===== config.mk =====
export PLATFORM = ihp-sg13g2
export DESIGN_NAME = microsequencer
export DESIGN_NICKNAME = d
export VERILOG_FILES = /design/src/rtl/seq_pkg.sv /design/src/rtl/seq_stack.sv /design/src/rtl/microsequencer.sv
export SDC_FILE = /design/constraint.sdc
export NUM_CORES = 1
export LEC_CHECK = 0
export ABC_CLOCK_PERIOD_IN_PS = 2450
export BUFFER_PORTS_ARGS = -buffer_cell sg13g2_buf_2
export CORE_ASPECT_RATIO = 0.7
export CORE_UTILIZATION = 25
export DETAILED_ROUTE_END_ITERATION = 12
export GPL_ROUTABILITY_DRIVEN = 0
export PLACE_DENSITY = 0.42
export REMOVE_ABC_BUFFERS = 1
export SLEW_MARGIN = 20
export SYNTH_ARGS = -nofsm -noshare
export SYNTH_HDL_FRONTEND = slang
export SYNTH_SLANG_ARGS = --single-unit

===== constraint.sdc =====
create_clock -name clock -period 2.45 [get_ports clock]
set_input_delay 0.49 -clock clock [delete_from_list [all_inputs] [get_ports clock]]
set_output_delay 0.49 -clock clock [all_outputs]
set_load 0.02 [all_outputs]

===== src/rtl/seq_pkg.sv =====
// Shared sequencer definitions: op-field encodings used by the sequencer,
// the CPU microcode field decode and the microassembler tables.
package seq_pkg;

  localparam int SEQ_OP_W = 4;

  localparam logic [SEQ_OP_W-1:0] SEQ_NEXT  = 4'd0;
  localparam logic [SEQ_OP_W-1:0] SEQ_JUMP  = 4'd1;
  localparam logic [SEQ_OP_W-1:0] SEQ_MAP   = 4'd2;
  localparam logic [SEQ_OP_W-1:0] SEQ_CALL  = 4'd3;
  localparam logic [SEQ_OP_W-1:0] SEQ_RET   = 4'd4;
  localparam logic [SEQ_OP_W-1:0] SEQ_CJUMP = 4'd5;
  localparam logic [SEQ_OP_W-1:0] SEQ_CCALL = 4'd6;
  localparam logic [SEQ_OP_W-1:0] SEQ_CRET  = 4'd7;
  localparam logic [SEQ_OP_W-1:0] SEQ_LDCNT = 4'd8;
  localparam logic [SEQ_OP_W-1:0] SEQ_LOOP  = 4'd9;
  localparam logic [SEQ_OP_W-1:0] SEQ_HOLD  = 4'd10;

endpackage


===== src/rtl/seq_stack.sv =====
// Return-address LIFO for the microsequencer. Top-of-stack is read
// combinationally so a return can redirect the uPC in the same cycle.
// Push on full and pop on empty leave the pointer alone and raise sticky
// error flags that only reset clears.
module seq_stack #(
  parameter int DEPTH = 4,
  parameter int W     = 12
) (
  input  logic         clock,
  input  logic         reset,
  input  logic         push_i,
  input  logic         pop_i,
  input  logic [W-1:0] push_data_i,
  output logic [W-1:0] top_o,
  output logic         full_o,
  output logic         empty_o,
  output logic         overflow_o,
  output logic         underflow_o
);

  // Pointer must represent 0..DEPTH; index covers 0..DEPTH-1.
  localparam int SP_W  = $clog2(DEPTH + 1);
  localparam int IDX_W = (DEPTH > 1) ? $clog2(DEPTH) : 1;

  logic [W-1:0]     mem_q [DEPTH];
  logic [SP_W-1:0]  sp_q;
  logic             overflow_q;
  logic             underflow_q;
  logic [SP_W-1:0]  sp_m1;
  logic [IDX_W-1:0] top_idx;
  logic [IDX_W-1:0] wr_idx;

  assign full_o      = (sp_q == SP_W'(DEPTH));
  assign empty_o     = (sp_q == '0);
  assign overflow_o  = overflow_q;
  assign underflow_o = underflow_q;

  assign sp_m1   = sp_q - SP_W'(1);
  assign top_idx = sp_m1[IDX_W-1:0];
  assign wr_idx  = sp_q[IDX_W-1:0];
  assign top_o   = empty_o ? '0 : mem_q[top_idx];

  // Entry storage: written only on a push that has room; contents never reset.
  always_ff @(posedge clock) begin
    if (push_i && !full_o) begin
      mem_q[wr_idx] <= push_data_i;
    end
  end

  // Stack pointer and sticky error flags.
  always_ff @(posedge clock) begin
    if (reset) begin
      sp_q        <= '0;
      overflow_q  <= 1'b0;
      underflow_q <= 1'b0;
    end else if (push_i) begin
      if (full_o) overflow_q <= 1'b1;
      else        sp_q       <= sp_q + SP_W'(1);
    end else if (pop_i) begin
      if (empty_o) underflow_q <= 1'b1;
      else         sp_q        <= sp_m1;
    end
  end

endmodule


===== src/rtl/microsequencer.sv =====
// Microprogram sequencer: registered uPC selected each cycle from the op
// field, with return stack, conditional ops, loop counter and stall.
module microsequencer
  import seq_pkg::*;
#(
  parameter int ADDR_W      = 12,
  parameter int STACK_DEPTH = 4,
  parameter int COND_W      = 8,
  parameter int CNT_W       = 8,
  localparam int SEL_W      = (COND_W > 1) ? $clog2(COND_W) : 1
) (
  input  logic                clock,
  input  logic                reset,
  input  logic [SEQ_OP_W-1:0] op,
  input  logic [ADDR_W-1:0]   din,
  input  logic [ADDR_W-1:0]   map_addr,
  input  logic [COND_W-1:0]   cond,
  input  logic [SEL_W-1:0]    cond_sel,
  input  logic                cond_pol,
  input  logic                stall,
  output logic [ADDR_W-1:0]   address,
  output logic [CNT_W-1:0]    loop_count,
  output logic                stack_empty,
  output logic                stack_full,
  output logic                overflow,
  output logic                underflow
);

  logic [ADDR_W-1:0] addr_q, addr_d;
  logic [CNT_W-1:0]  cnt_q, cnt_d;
  logic [ADDR_W-1:0] inc;
  logic [ADDR_W-1:0] top;
  logic              taken;
  logic              push_req, pop_req;

  assign inc        = addr_q + ADDR_W'(1);
  assign taken      = (cond[cond_sel] == cond_pol);
  assign address    = addr_q;
  assign loop_count = cnt_q;

  seq_stack #(
    .DEPTH (STACK_DEPTH),
    .W     (ADDR_W)
  ) u_stack (
    .clock       (clock),
    .reset       (reset),
    .push_i      (push_req & ~stall),
    .pop_i       (pop_req & ~stall),
    .push_data_i (inc),
    .top_o       (top),
    .full_o      (stack_full),
    .empty_o     (stack_empty),
    .overflow_o  (overflow),
    .underflow_o (underflow)
  );

  // Next-address selection, stack strobes and loop-counter update.
  // A pop on an empty stack still strobes the stack (to flag underflow)
  // but falls through to inc; a push on a full stack still jumps.
  always_comb begin
    addr_d   = inc;
    cnt_d    = cnt_q;
    push_req = 1'b0;
    pop_req  = 1'b0;
    case (op)
      SEQ_JUMP: addr_d = din;
      SEQ_MAP:  addr_d = map_addr;
      SEQ_CALL: begin
        push_req = 1'b1;
        addr_d   = din;
      end
      SEQ_RET: begin
        pop_req = 1'b1;
        addr_d  = stack_empty ? inc : top;
      end
      SEQ_CJUMP: addr_d = taken ? din : inc;
      SEQ_CCALL: begin
        if (taken) begin
          push_req = 1'b1;
          addr_d   = din;
        end
      end
      SEQ_CRET: begin
        if (taken) begin
          pop_req = 1'b1;
          addr_d  = stack_empty ? inc : top;
        end
      end
      SEQ_LDCNT: cnt_d = din[CNT_W-1:0];
      SEQ_LOOP: begin
        if (cnt_q != '0) begin
          cnt_d  = cnt_q - CNT_W'(1);
          addr_d = din;
        end
      end
      SEQ_HOLD: addr_d = addr_q;
      default:  addr_d = inc;
    endcase
  end

  // uPC and loop counter; reset overrides stall, stall freezes everything.
  always_ff @(posedge clock) begin
    if (reset) begin
      addr_q <= '0;
      cnt_q  <= '0;
    end else if (!stall) begin
      addr_q <= addr_d;
      cnt_q  <= cnt_d;
    end
  end

endmodule


==> results.ini, run 1 <==
[logic_synthesis]
yosysWarnings=1
synth_top_area_share_pct=45.5
syn_area_per_cell_um2=18.8
syn_area_um2=7860
synthCells=417
synth_seq_cells=73
ys.flop_type=dfrbpq_1
yosys.area.top_type=dfrbpq_1
synth_cell_types=41
seq_area_frac_synth_pct=45.5
synth.area.top_cells=dfrbpq_1 46%, mux2_1 12%, mux4_1 5.8%, a221oi_1 4.4%, o21ai_1 2.9%

[routing]
via_per_inst=5.98
drt-total-wl_um=18100
wl_metal3_um=8820
drt_iter0_markers=220
drtPass1Iterations=4
num_vias=3450
wl_per_cell_um=31.4
metal4_length_um=122
drt-metal2-wl_um=9160
drc_errors=0
ant_nets=0

[sta]
skew_ns=0.0261
rsz0062_at_grt=false
fin_crit_sh_pct=74.4
worstMarginPinSlew_ns=0.699
hold_violations=0
setup_tns_ns=0
period_minus_slack_ns=1.82
relSlewSlack_pct=72.1
timing.fmax_ghz=0.549
holdWs_ns=0.281
slew_violations=0
setup_viol=0
drv_fanout=1

[setup_path]
start_kind=input pin
crit_path_cell_trace=buf_2 > nand2b_1 > and4_1 > nor4_2 > xnor2_1 > a21o_2 > buf_1 > a221oi_1 > a221oi_1
cp.arrival_ns=1.99
crit_path_frequent_cell=a221oi_1
crit_required_ns=2.61
cp-end-kind=register
ff2ff_path_depth=7
cp_slowest_cell=xnor2_1
cp_max_fo=6
worstSetupPathType=input pin to register
crit_path_max_incr_delay_ns=0.27

[finish]
drive_gt1_share_pct=17.7
antenna_cells=0
final_nets=615
multi_input_area_um2=3770
fin_util_pct=31.7
fillCellCount=2003
areaGrowthSynthToFinish_pct=22.5
final_cell_mix=73 x dfrbpq_1, 73 x tiehi, 68 x buf_2
seq_area_um2=3580

[clock_network]
cts-buffers-inserted=17
clk_pin_slew_worst_paths_ns=0.03
ctsRootBufferMaster=buf_8
clock_latency_ns=0.31
cts.htree.levels=4
clk_path_buf_depth=2
cts_hold_buf=0
post_cts_resized=0
cts.sinks=73
cts_tree=done
cts_setup_buffers=0

[floorplan]
fp.coreArea_um2=30300
initial_utilization_pct=25.9
taps=0
io_pins=67
dieArea_um2=45300
dieWidth_um=247
rows=38
die_h_um=183

[grt]
antenna_found_initial=0
grt_overflow=0
grt_max_degree=17
grt_first_pass_wirelength_um=27400
grt_use_total_pct=5.46
grt_pass1_vias=3733

[power_and_ir_drop]
total_power_w=0.00345
peakVddDrop_v=0.00383
p_per_area_nw_per_um2=358
leakagePower_nw=1340

[place]
portBuffers=66
dp_hpwl_um=14300

[min_path]
holdPathStages=2
hold_path_class=register to register

[status]
failed_checks=max-fanout violations
status=finished with violations

[run]
max_cap_viol_count=0

[worst max-delay path, delay by kind of cell]
kind                   cells  cell delay [ns]
AO/OA/AOI/OAI              3             0.54
AND/OR/NAND/NOR            3             0.41
buffers and inverters      2             0.28
XOR/XNOR                   1             0.27
[cell type report]
type | count | share of cell area [%]
sequential | 73 | 37.2
multi-input combinational | 285 | 39.1
timing repair buffer | 98 | 8.67
tie | 73 | 5.50
clock inverter | 7 | 0.396
clock buffer | 17 | 7.79
inverter | 24 | 1.36
[state kept, by name, summed over array words and instances, names as in the netlist]
signal,flops
address,12
u_stack.mem_q,48
loop_count,8
u_stack.sp_q,3
u_stack.underflow_o,1
u_stack.overflow_o,1
[routing by layer]
metal	vias up	global-route usage [%]	part of all wire, %
Metal1	1825	-	-
Metal2	1595	12.4	51
Metal3	28	9.71	49
Metal4	2	0	0.67
Metal5	-	0	0.011
[where the power goes]
part | switching, W | internal [W]
Combinational | 0.000159 | 0.000124
Clock | 0.000428 | 0.000985
Sequential | 0.0000335 | 0.00171
[stage by stage]
stage | area, um^2 | worst slack (ns) | std cells
6_report | 9630 | 0.627 | 577
5_1_grt | 9630 | 0.441 | 577
4_1_cts | 9630 | 0.645 | 577
3_5_place_dp | 8840 | 0.327 | 553
3_3_place_gp | 8840 | 0.278 | 553
2_1_floorplan | 8000 | 0.395 | 455
[final timing paths]
kind	to	slack, ns	startpoint
worst min register to register	u_stack.underflow_o	0.28	u_stack.underflow_o
worst max-delay path	address[5]	0.63	cond_sel[0]
worst min-delay path	u_stack.underflow_o	0.28	u_stack.underflow_o
worst max register to register	address[7]	0.69	address[1]
[synthesized netlist by cell type (3+ instances only)]
cell      count
or4_1         3
nor2b_1       9
inv_1        24
buf_1        17
a21o_1        9
nor3_2        4
and4_1        3
nand2b_1      9
a22oi_1       8
buf_8         5
nor4_1        4
nand4_1       6
mux2_1       54
nand2_1      30
nand3_1       9
o21ai_1      25
and3_1        4
xnor2_1      11
nor2_1       21
a21oi_1      11
mux2_2        3
nor3_1        7
a221oi_1     24
buf_4         3
mux4_1       12
dfrbpq_1     73
buf_2         7
[cell families after synthesis]
group	synth area share, %
xor+xnor	2.40
other cells	0.0924
simple gates	14.8
mux	19.0
compound gates	11.7
buf+inv	6.47
flops	45.5
(Power assumes the default switching activity.)
==> run 2, diff against run 1 <==
--- a/config.mk
+++ b/config.mk
@@ -5,7 +5,8 @@
 export SDC_FILE = /design/constraint.sdc
 export NUM_CORES = 1
 export LEC_CHECK = 0
-export ABC_CLOCK_PERIOD_IN_PS = 2450
+export ABC_AREA = 1
+export ABC_CLOCK_PERIOD_IN_PS = 1700
 export BUFFER_PORTS_ARGS = -buffer_cell sg13g2_buf_2
 export CORE_ASPECT_RATIO = 0.7
 export CORE_UTILIZATION = 25
==> constraint.sdc (replaced) <==
create_clock -name clock -period 1.7 [get_ports clock]
set_input_delay 0.34 -clock clock [delete_from_list [all_inputs] [get_ports clock]]
set_output_delay 0.34 -clock clock [all_outputs]
set_load 0.02 [all_outputs]
==> results.ini, run 2 <==
[place]
place_inst=650  ; was 553
dp_hpwl_um=15000  ; was 14300 um
portBuffers=66  ; unchanged

[status]
failed_checks=max-fanout violations  ; unchanged
status=finished with violations  ; unchanged

[clock_network]
clk_path_buf_depth=2  ; unchanged
cts_hold_buf=0  ; unchanged
ctsRootBufferMaster=buf_8  ; unchanged
cts.htree.levels=4  ; unchanged
clock_latency_ns=0.30  ; was 0.31 ns
cts_tree=done  ; unchanged
cts-buffers-inserted=17  ; unchanged
clk_pin_slew_worst_paths_ns=0.03  ; about the same
cts.sinks=73  ; unchanged

[logic_synthesis]
ys.flop_type=dfrbpq_1  ; unchanged
synth.most_common_cell=nand2_1  ; was dfrbpq_1
synth_common_cells=75 x nand2_1, 73 x dfrbpq_1, 62 x a21oi_1  ; was 73 x dfrbpq_1, 54 x mux2_1, 30 x nand2_1
synth_seq_cells=73  ; unchanged
yosysWarnings=1  ; unchanged
syn_area_um2=7360  ; was 7860 um^2
synthCells=478  ; was 417
syn_area_per_cell_um2=15.4  ; was 18.8 um^2
synth_top_area_share_pct=48.6  ; was 45.5%
synth_cell_types=28  ; was 41
yosys.area.top_type=dfrbpq_1  ; unchanged
synth.area.top_cells=dfrbpq_1 49%, mux2_1 8.4%, a21oi_1 7.6%, nand2_1 7.4%, o21ai_1 4.6%  ; was dfrbpq_1 46%, mux2_1 12%, mux4_1 5.8%, a221oi_1 4.4%, o21ai_1 2.9%
seq_area_frac_synth_pct=48.6  ; was 45.5%

[power_and_ir_drop]
peakVddDrop_v=0.00975  ; was 0.00383 V
clkPwrFrac_pct=40.6  ; was 41.1%
sw_frac_of_total_pct=18.8  ; was 18.0%
seq_power_share_pct=50.7  ; about the same
p_sw_w=0.000949  ; was 0.000621 W
p_comb_share_pct=8.7  ; was 8.2%
leakagePower_nw=1220  ; was 1340 nW
p_int_w=0.00409  ; was 0.00282 W
p_per_area_nw_per_um2=524  ; was 358 nW/um^2
total_power_w=0.00504  ; was 0.00345 W

[finish]
fillCellCount=1949  ; was 2003
drive_gt1_share_pct=17.7  ; about the same
final_cells=679  ; was 577
final_nets=717  ; was 615
areaGrowthSynthToFinish_pct=30.6  ; was 22.5%
antenna_cells=0  ; unchanged
layout_commonest_cell=buf_2
final_cell_mix=75 x buf_2, 73 x dfrbpq_1, 73 x tiehi  ; was 73 x dfrbpq_1, 73 x tiehi, 68 x buf_2
largest_reg_flops=48  ; unchanged
regMostFlops=u_stack.mem_q  ; unchanged

[routing]
metal4_length_um=181  ; was 122 um
drtPass1Iterations=4  ; unchanged
ant_nets=0  ; unchanged
drc_errors=0  ; unchanged
num_vias=3682  ; was 3450
wl_metal3_um=9140  ; was 8820 um
wl_per_cell_um=27.7  ; was 31.4 um
via_per_inst=5.42  ; was 5.98
drt_iter0_markers=161  ; was 220
drt-total-wl_um=18800  ; was 18100 um
drt-metal2-wl_um=9480  ; was 9160 um

[floorplan]
io_pins=67  ; unchanged
dieArea_um2=42900  ; was 45300 um^2
die_h_um=179  ; was 183 um
fp.coreArea_um2=28600  ; was 30300 um^2
rows=37  ; was 38
taps=0  ; unchanged
initial_utilization_pct=25.8  ; was 25.9%
dieWidth_um=240  ; was 247 um

[min_path]
holdPathStages=2  ; unchanged
hold_path_class=input pin to register  ; was register to register

[grt]
grt_first_pass_wirelength_um=28400  ; was 27400 um
antenna_found_initial=0  ; unchanged
grt_overflow=0  ; unchanged
grt_pass1_vias=3974  ; was 3733
grt_use_total_pct=6.05  ; was 5.46%
grt_max_degree=17  ; unchanged

[run]
max_cap_viol_count=0  ; unchanged

[sta]
timing.fmax_ghz=0.650
relSlewSlack_pct=84.7  ; was 72.1%
setup_tns_ns=0  ; unchanged
hold_violations=0  ; unchanged
fin_crit_sh_pct=90.5
drv_fanout=1  ; unchanged
slew_violations=0  ; unchanged
setup_viol=0  ; unchanged
worstMarginPinSlew_ns=0.384  ; was 0.699 ns
skew_ns=0.00478  ; was 0.0261 ns
period_minus_slack_ns=1.54

[setup_path]
ff2ff_path_depth=14  ; was 7
crit_required_ns=1.88  ; was 2.61 ns
worstSetupPathType=register to register  ; was input pin to register
cp.arrival_ns=1.72  ; was 1.99 ns
start_kind=register  ; was input pin
cp_max_fo=5  ; was 6
cp-end-kind=register  ; unchanged

-- run 2: cell type report --
cell class / count / area (um^2) / share of cell area, %
tie cells: 73 / 530 / 5.51
clock inverters: 7 / 38.1 / 0.396
flip-flops and latches: 73 / 3580 / 37.2
clock buffers: 17 / 749 / 7.79
inverters: 39 / 212 / 2.21
repair buffers: 125 / 1100 / 11.4
multi-input cells: 345 / 3420 / 35.5
-- run 2: path summary, 6_finish.rpt --
path	startpoint	end	slack, ns
setup / recovery	loop_count[1]	address[10]	0.16
hold / removal	reset	u_stack.underflow_o	0.24
setup reg to reg	loop_count[1]	address[10]	0.16
hold reg to reg	u_stack.overflow_o	u_stack.overflow_o	0.29
-- run 2: logic make-up after synthesis --
| group | Yosys count | share of synthesized area, % |
|---|---|---|
| AOI/OAI and AO/OA | 125 | 16.2 |
| and+or+nand+nor | 174 | 19.1 |
| buffers and inverters | 59 | 5.27 |
| other | 1 | 0.0986 |
| xor gates and xnor gates | 12 | 2.37 |
| DFF | 73 | 48.6 |
| muxes | 34 | 8.38 |
-- run 2: power groups by stage --
stage	clock (W)	sequential (W)	combinational, W
4_1_cts	0.00208	0.00256	0.000437
2_1_floorplan	0	0.00258	0.000233
5_1_grt	0.00216	0.00256	0.000495
3_5_place_dp	0	0.00258	0.000435
6_report	0.00205	0.00256	0.000438
3_3_place_gp	0	0.00258	0.000434
-- run 2: routing by layer --
| layer | global-route usage (%) | vias up | share of wire (%) |
|---|---|---|---|
| Metal2 | 13.7 | 1660 | 50 |
| Metal1 | - | 1993 | - |
| Metal5 | 0 | - | 0.074 |
| Metal3 | 10.7 | 27 | 49 |
| Metal4 | 0 | 2 | 0.96 |
-- run 2: per-stage QoR --
step | area [um^2] | utilization, % | setup WS, ns | hold slack (ns)
2_1_floorplan | 7710 | - | -0.0590 | 0.268
3_3_place_gp | 8770 | 30.7 | -0.0238 | 0.280
3_5_place_dp | 8770 | 30.7 | -0.0344 | 0.284
4_1_cts | 9560 | 33.4 | 0.0303 | 0.226
5_1_grt | 9620 | 33.6 | -0.000749 | 0.231
6_report | 9620 | 33.6 | 0.162 | 0.236
-- run 2: repair_timing --
action / in CTS / in global routing
resized for setup: 0 / 7
setup endpoints to repair: 0 / 13
setup buffers: 0 / 5
-- run 2: worst max-delay path: stages (launching register included) --
cell,delay (ns)
dfrbpq_1,0.20
nor2_2,0.08
nand2_2,0.08
nor2_2,0.08
nand2b_2,0.06
nor2_2,0.08
nand2b_2,0.06
o21ai_1,0.17
nor2b_2,0.16
nand2_2,0.07
buf_2,0.12
nand2_1,0.05
nand3_1,0.09
nor2b_1,0.08
nor2_1,0.04
==> run 3, diff against run 2 <==
--- a/config.mk
+++ b/config.mk
@@ -7,12 +7,12 @@
 export LEC_CHECK = 0
 export ABC_AREA = 1
 export ABC_CLOCK_PERIOD_IN_PS = 1700
-export BUFFER_PORTS_ARGS = -buffer_cell sg13g2_buf_2
 export CORE_ASPECT_RATIO = 0.7
-export CORE_UTILIZATION = 25
+export CORE_UTILIZATION = 50
 export DETAILED_ROUTE_END_ITERATION = 12
+export DONT_BUFFER_PORTS = 1
 export GPL_ROUTABILITY_DRIVEN = 0
-export PLACE_DENSITY = 0.42
+export PLACE_DENSITY = 0.68
 export REMOVE_ABC_BUFFERS = 1
 export SLEW_MARGIN = 20
 export SYNTH_ARGS = -nofsm -noshare
==> results.ini, run 3 (synthesized netlist as in run 2, its figures left out) <==
[status]
status=finished with violations  ; unchanged
failed_checks=max-fanout violations  ; unchanged

[clock_network]
cts.htree.levels=4  ; unchanged
ctsRootBufferMaster=buf_8  ; unchanged
cts_tree=done  ; unchanged
cts-buffers-inserted=17  ; unchanged
cts_hold_buf=0  ; unchanged
clk_path_buf_depth=2  ; unchanged
clock_latency_ns=0.29  ; was 0.30 ns
cts.sinks=73  ; unchanged
clk_pin_slew_worst_paths_ns=0.03  ; about the same

[setup_path]
cp.arrival_ns=1.70  ; was 1.72 ns
crit_required_ns=1.86  ; was 1.88 ns
cp-end-kind=register  ; unchanged
cp_max_fo=7  ; was 5
r2r_setup_slack_ns=0.16  ; about the same
start_kind=register  ; unchanged
worstSetupPathType=register to register  ; unchanged

[finish]
regMostFlops=u_stack.mem_q  ; unchanged
final_nets=641  ; was 717
antenna_cells=0  ; unchanged
seq_area_um2=3580  ; unchanged
final_cells=603  ; was 679
drive_gt1_share_pct=7.63  ; was 17.7%
multi_input_area_um2=3400  ; was 3420 um^2
final_cell_area_um2=8910  ; was 9620 um^2
areaGrowthSynthToFinish_pct=21.0  ; was 30.6%
fillCellCount=720  ; was 1949
largest_reg_flops=48  ; unchanged
final_cell_mix=73 x dfrbpq_1, 73 x tiehi, 72 x nand2_1  ; was 75 x buf_2, 73 x dfrbpq_1, 73 x tiehi

[routing]
ant_nets=0  ; unchanged
drc_errors=0  ; unchanged
drt_iter0_markers=153  ; was 161
drt-total-wl_um=15900  ; was 18800 um
num_vias=3583  ; was 3682
wl_per_cell_um=26.3  ; was 27.7 um
drtPass1Iterations=4  ; unchanged
via_per_inst=5.94  ; was 5.42

[run]
max_cap_viol_count=0  ; unchanged

[min_path]
hold_path_class=input pin to register  ; unchanged

[power_and_ir_drop]
p_comb_share_pct=7.1  ; was 8.7%
p_sw_w=0.000886  ; was 0.000949 W
p_int_w=0.00405  ; was 0.00409 W
p_per_area_nw_per_um2=554  ; was 524 nW/um^2
peakVddDrop_v=0.0117  ; was 0.00975 V
seq_power_share_pct=52.1  ; was 50.7%
clkPwrFrac_pct=40.9  ; was 40.6%
leakagePower_nw=383  ; was 1220 nW
sw_frac_of_total_pct=18.0  ; was 18.8%

[sta]
holdWs_ns=0.101  ; was 0.236 ns
slew_violations=0  ; unchanged
setup_viol=0  ; unchanged
worstMarginPinSlew_ns=0.274  ; was 0.384 ns
fin_crit_sh_pct=90.6  ; was 90.5%
period_minus_slack_ns=1.54  ; about the same
skew_ns=0.00477  ; was 0.00478 ns
relSlewSlack_pct=89.1  ; was 84.7%
rsz0062_at_grt=false
hold_violations=0  ; unchanged
drv_fanout=1  ; unchanged
timing.fmax_ghz=0.649  ; was 0.650 GHz

[place]
place_inst=578  ; was 650
portBuffers=0  ; was 66
placed_cell_area_um2=8090  ; was 8770 um^2
dp_hpwl_um=12600  ; was 15000 um

[grt]
grt_use_total_pct=9.03  ; was 6.05%
grt_pass1_vias=3704  ; was 3974
antenna_found_initial=0  ; unchanged
grt_max_degree=17  ; unchanged
grt_overflow=0  ; unchanged
grt_first_pass_wirelength_um=24800  ; was 28400 um

[floorplan]
rows=26  ; was 37
dieWidth_um=180  ; was 240 um
dieArea_um2=24600  ; was 42900 um^2
fp.coreArea_um2=14200  ; was 28600 um^2
taps=0  ; unchanged
io_pins=67  ; unchanged
initial_utilization_pct=51.9  ; was 25.8%
die_h_um=137  ; was 179 um

==> run 3: worst paths after layout <==
check	startpoint	cells past startpoint	end
max	loop_count[0]	15	address[3]
max reg2reg	loop_count[0]	15	address[3]
min reg2reg	u_stack.mem_q[3][1]	2	u_stack.mem_q[3][1]
min	reset	1	loop_count[6]
==> run 3: worst max-delay path, cell delays in order, from the launching register on <==
cell and delay (ns):
dfrbpq_1 0.18, nor2_2 0.08, nand2_2 0.07, nor2_2 0.08, nand2b_2 0.07, nor2_2 0.08
nand2b_2 0.08, o21ai_1 0.16, buf_1 0.11, nand2_1 0.06, nand2_2 0.08, inv_1 0.04
nand2_1 0.04, buf_4 0.12, nand2_1 0.06, a21oi_1 0.10
==> run 3: power by group through the flow <==
stage / Combinational [W] / Clock, W / Sequential [W]
after floorplan: 0.000233 / 0 / 0.00258
after global placement: 0.000330 / 0 / 0.00258
after detailed placement: 0.000338 / 0 / 0.00259
after CTS: 0.000341 / 0.00203 / 0.00257
after global routing: 0.000391 / 0.00211 / 0.00258
final: 0.000349 / 0.00202 / 0.00257
==> run 3: per-layer routing <==
layer / global-route usage (%) / up-vias / wire [um]
Metal4: 0 / 0 / 455
Metal1: - / 1837 / -
Metal3: 14.5 / 78 / 7140
Metal5: 0 / - / 0
Metal2: 22.8 / 1668 / 8290
==> run 3: cell type report <==
type                    instances  share of cell area, %
clock buffers                  17                   8.41
clock inverters                 7                  0.428
inverters                      39                   2.38
multi-input cells             345                   38.2
flip-flops and latches         73                   40.1
tie cells                      73                   5.95
repair buffers                 49                   4.50
==> run 3: repair_timing <==
action	4_1_cts	5_1_grt
resized for setup	0	6
setup endpoints to repair	0	6
setup buffers	0	1
==> run 3: per-stage QoR <==
| stage | power (W) | utilization, % | setup TNS [ns] | setup slack [ns] |
|---|---|---|---|---|
| 2_1_floorplan | 0.00281 | - | -0.547 | -0.0590 |
| 3_3_place_gp | 0.00291 | 57.0 | 0 | 0.0695 |
| 3_5_place_dp | 0.00293 | 57.0 | 0 | 0.0401 |
| 4_1_cts | 0.00494 | 62.5 | 0 | 0.109 |
| 5_1_grt | 0.00508 | 62.8 | 0 | 0.0242 |
| 6_report | 0.00493 | 62.8 | 0 | 0.160 |
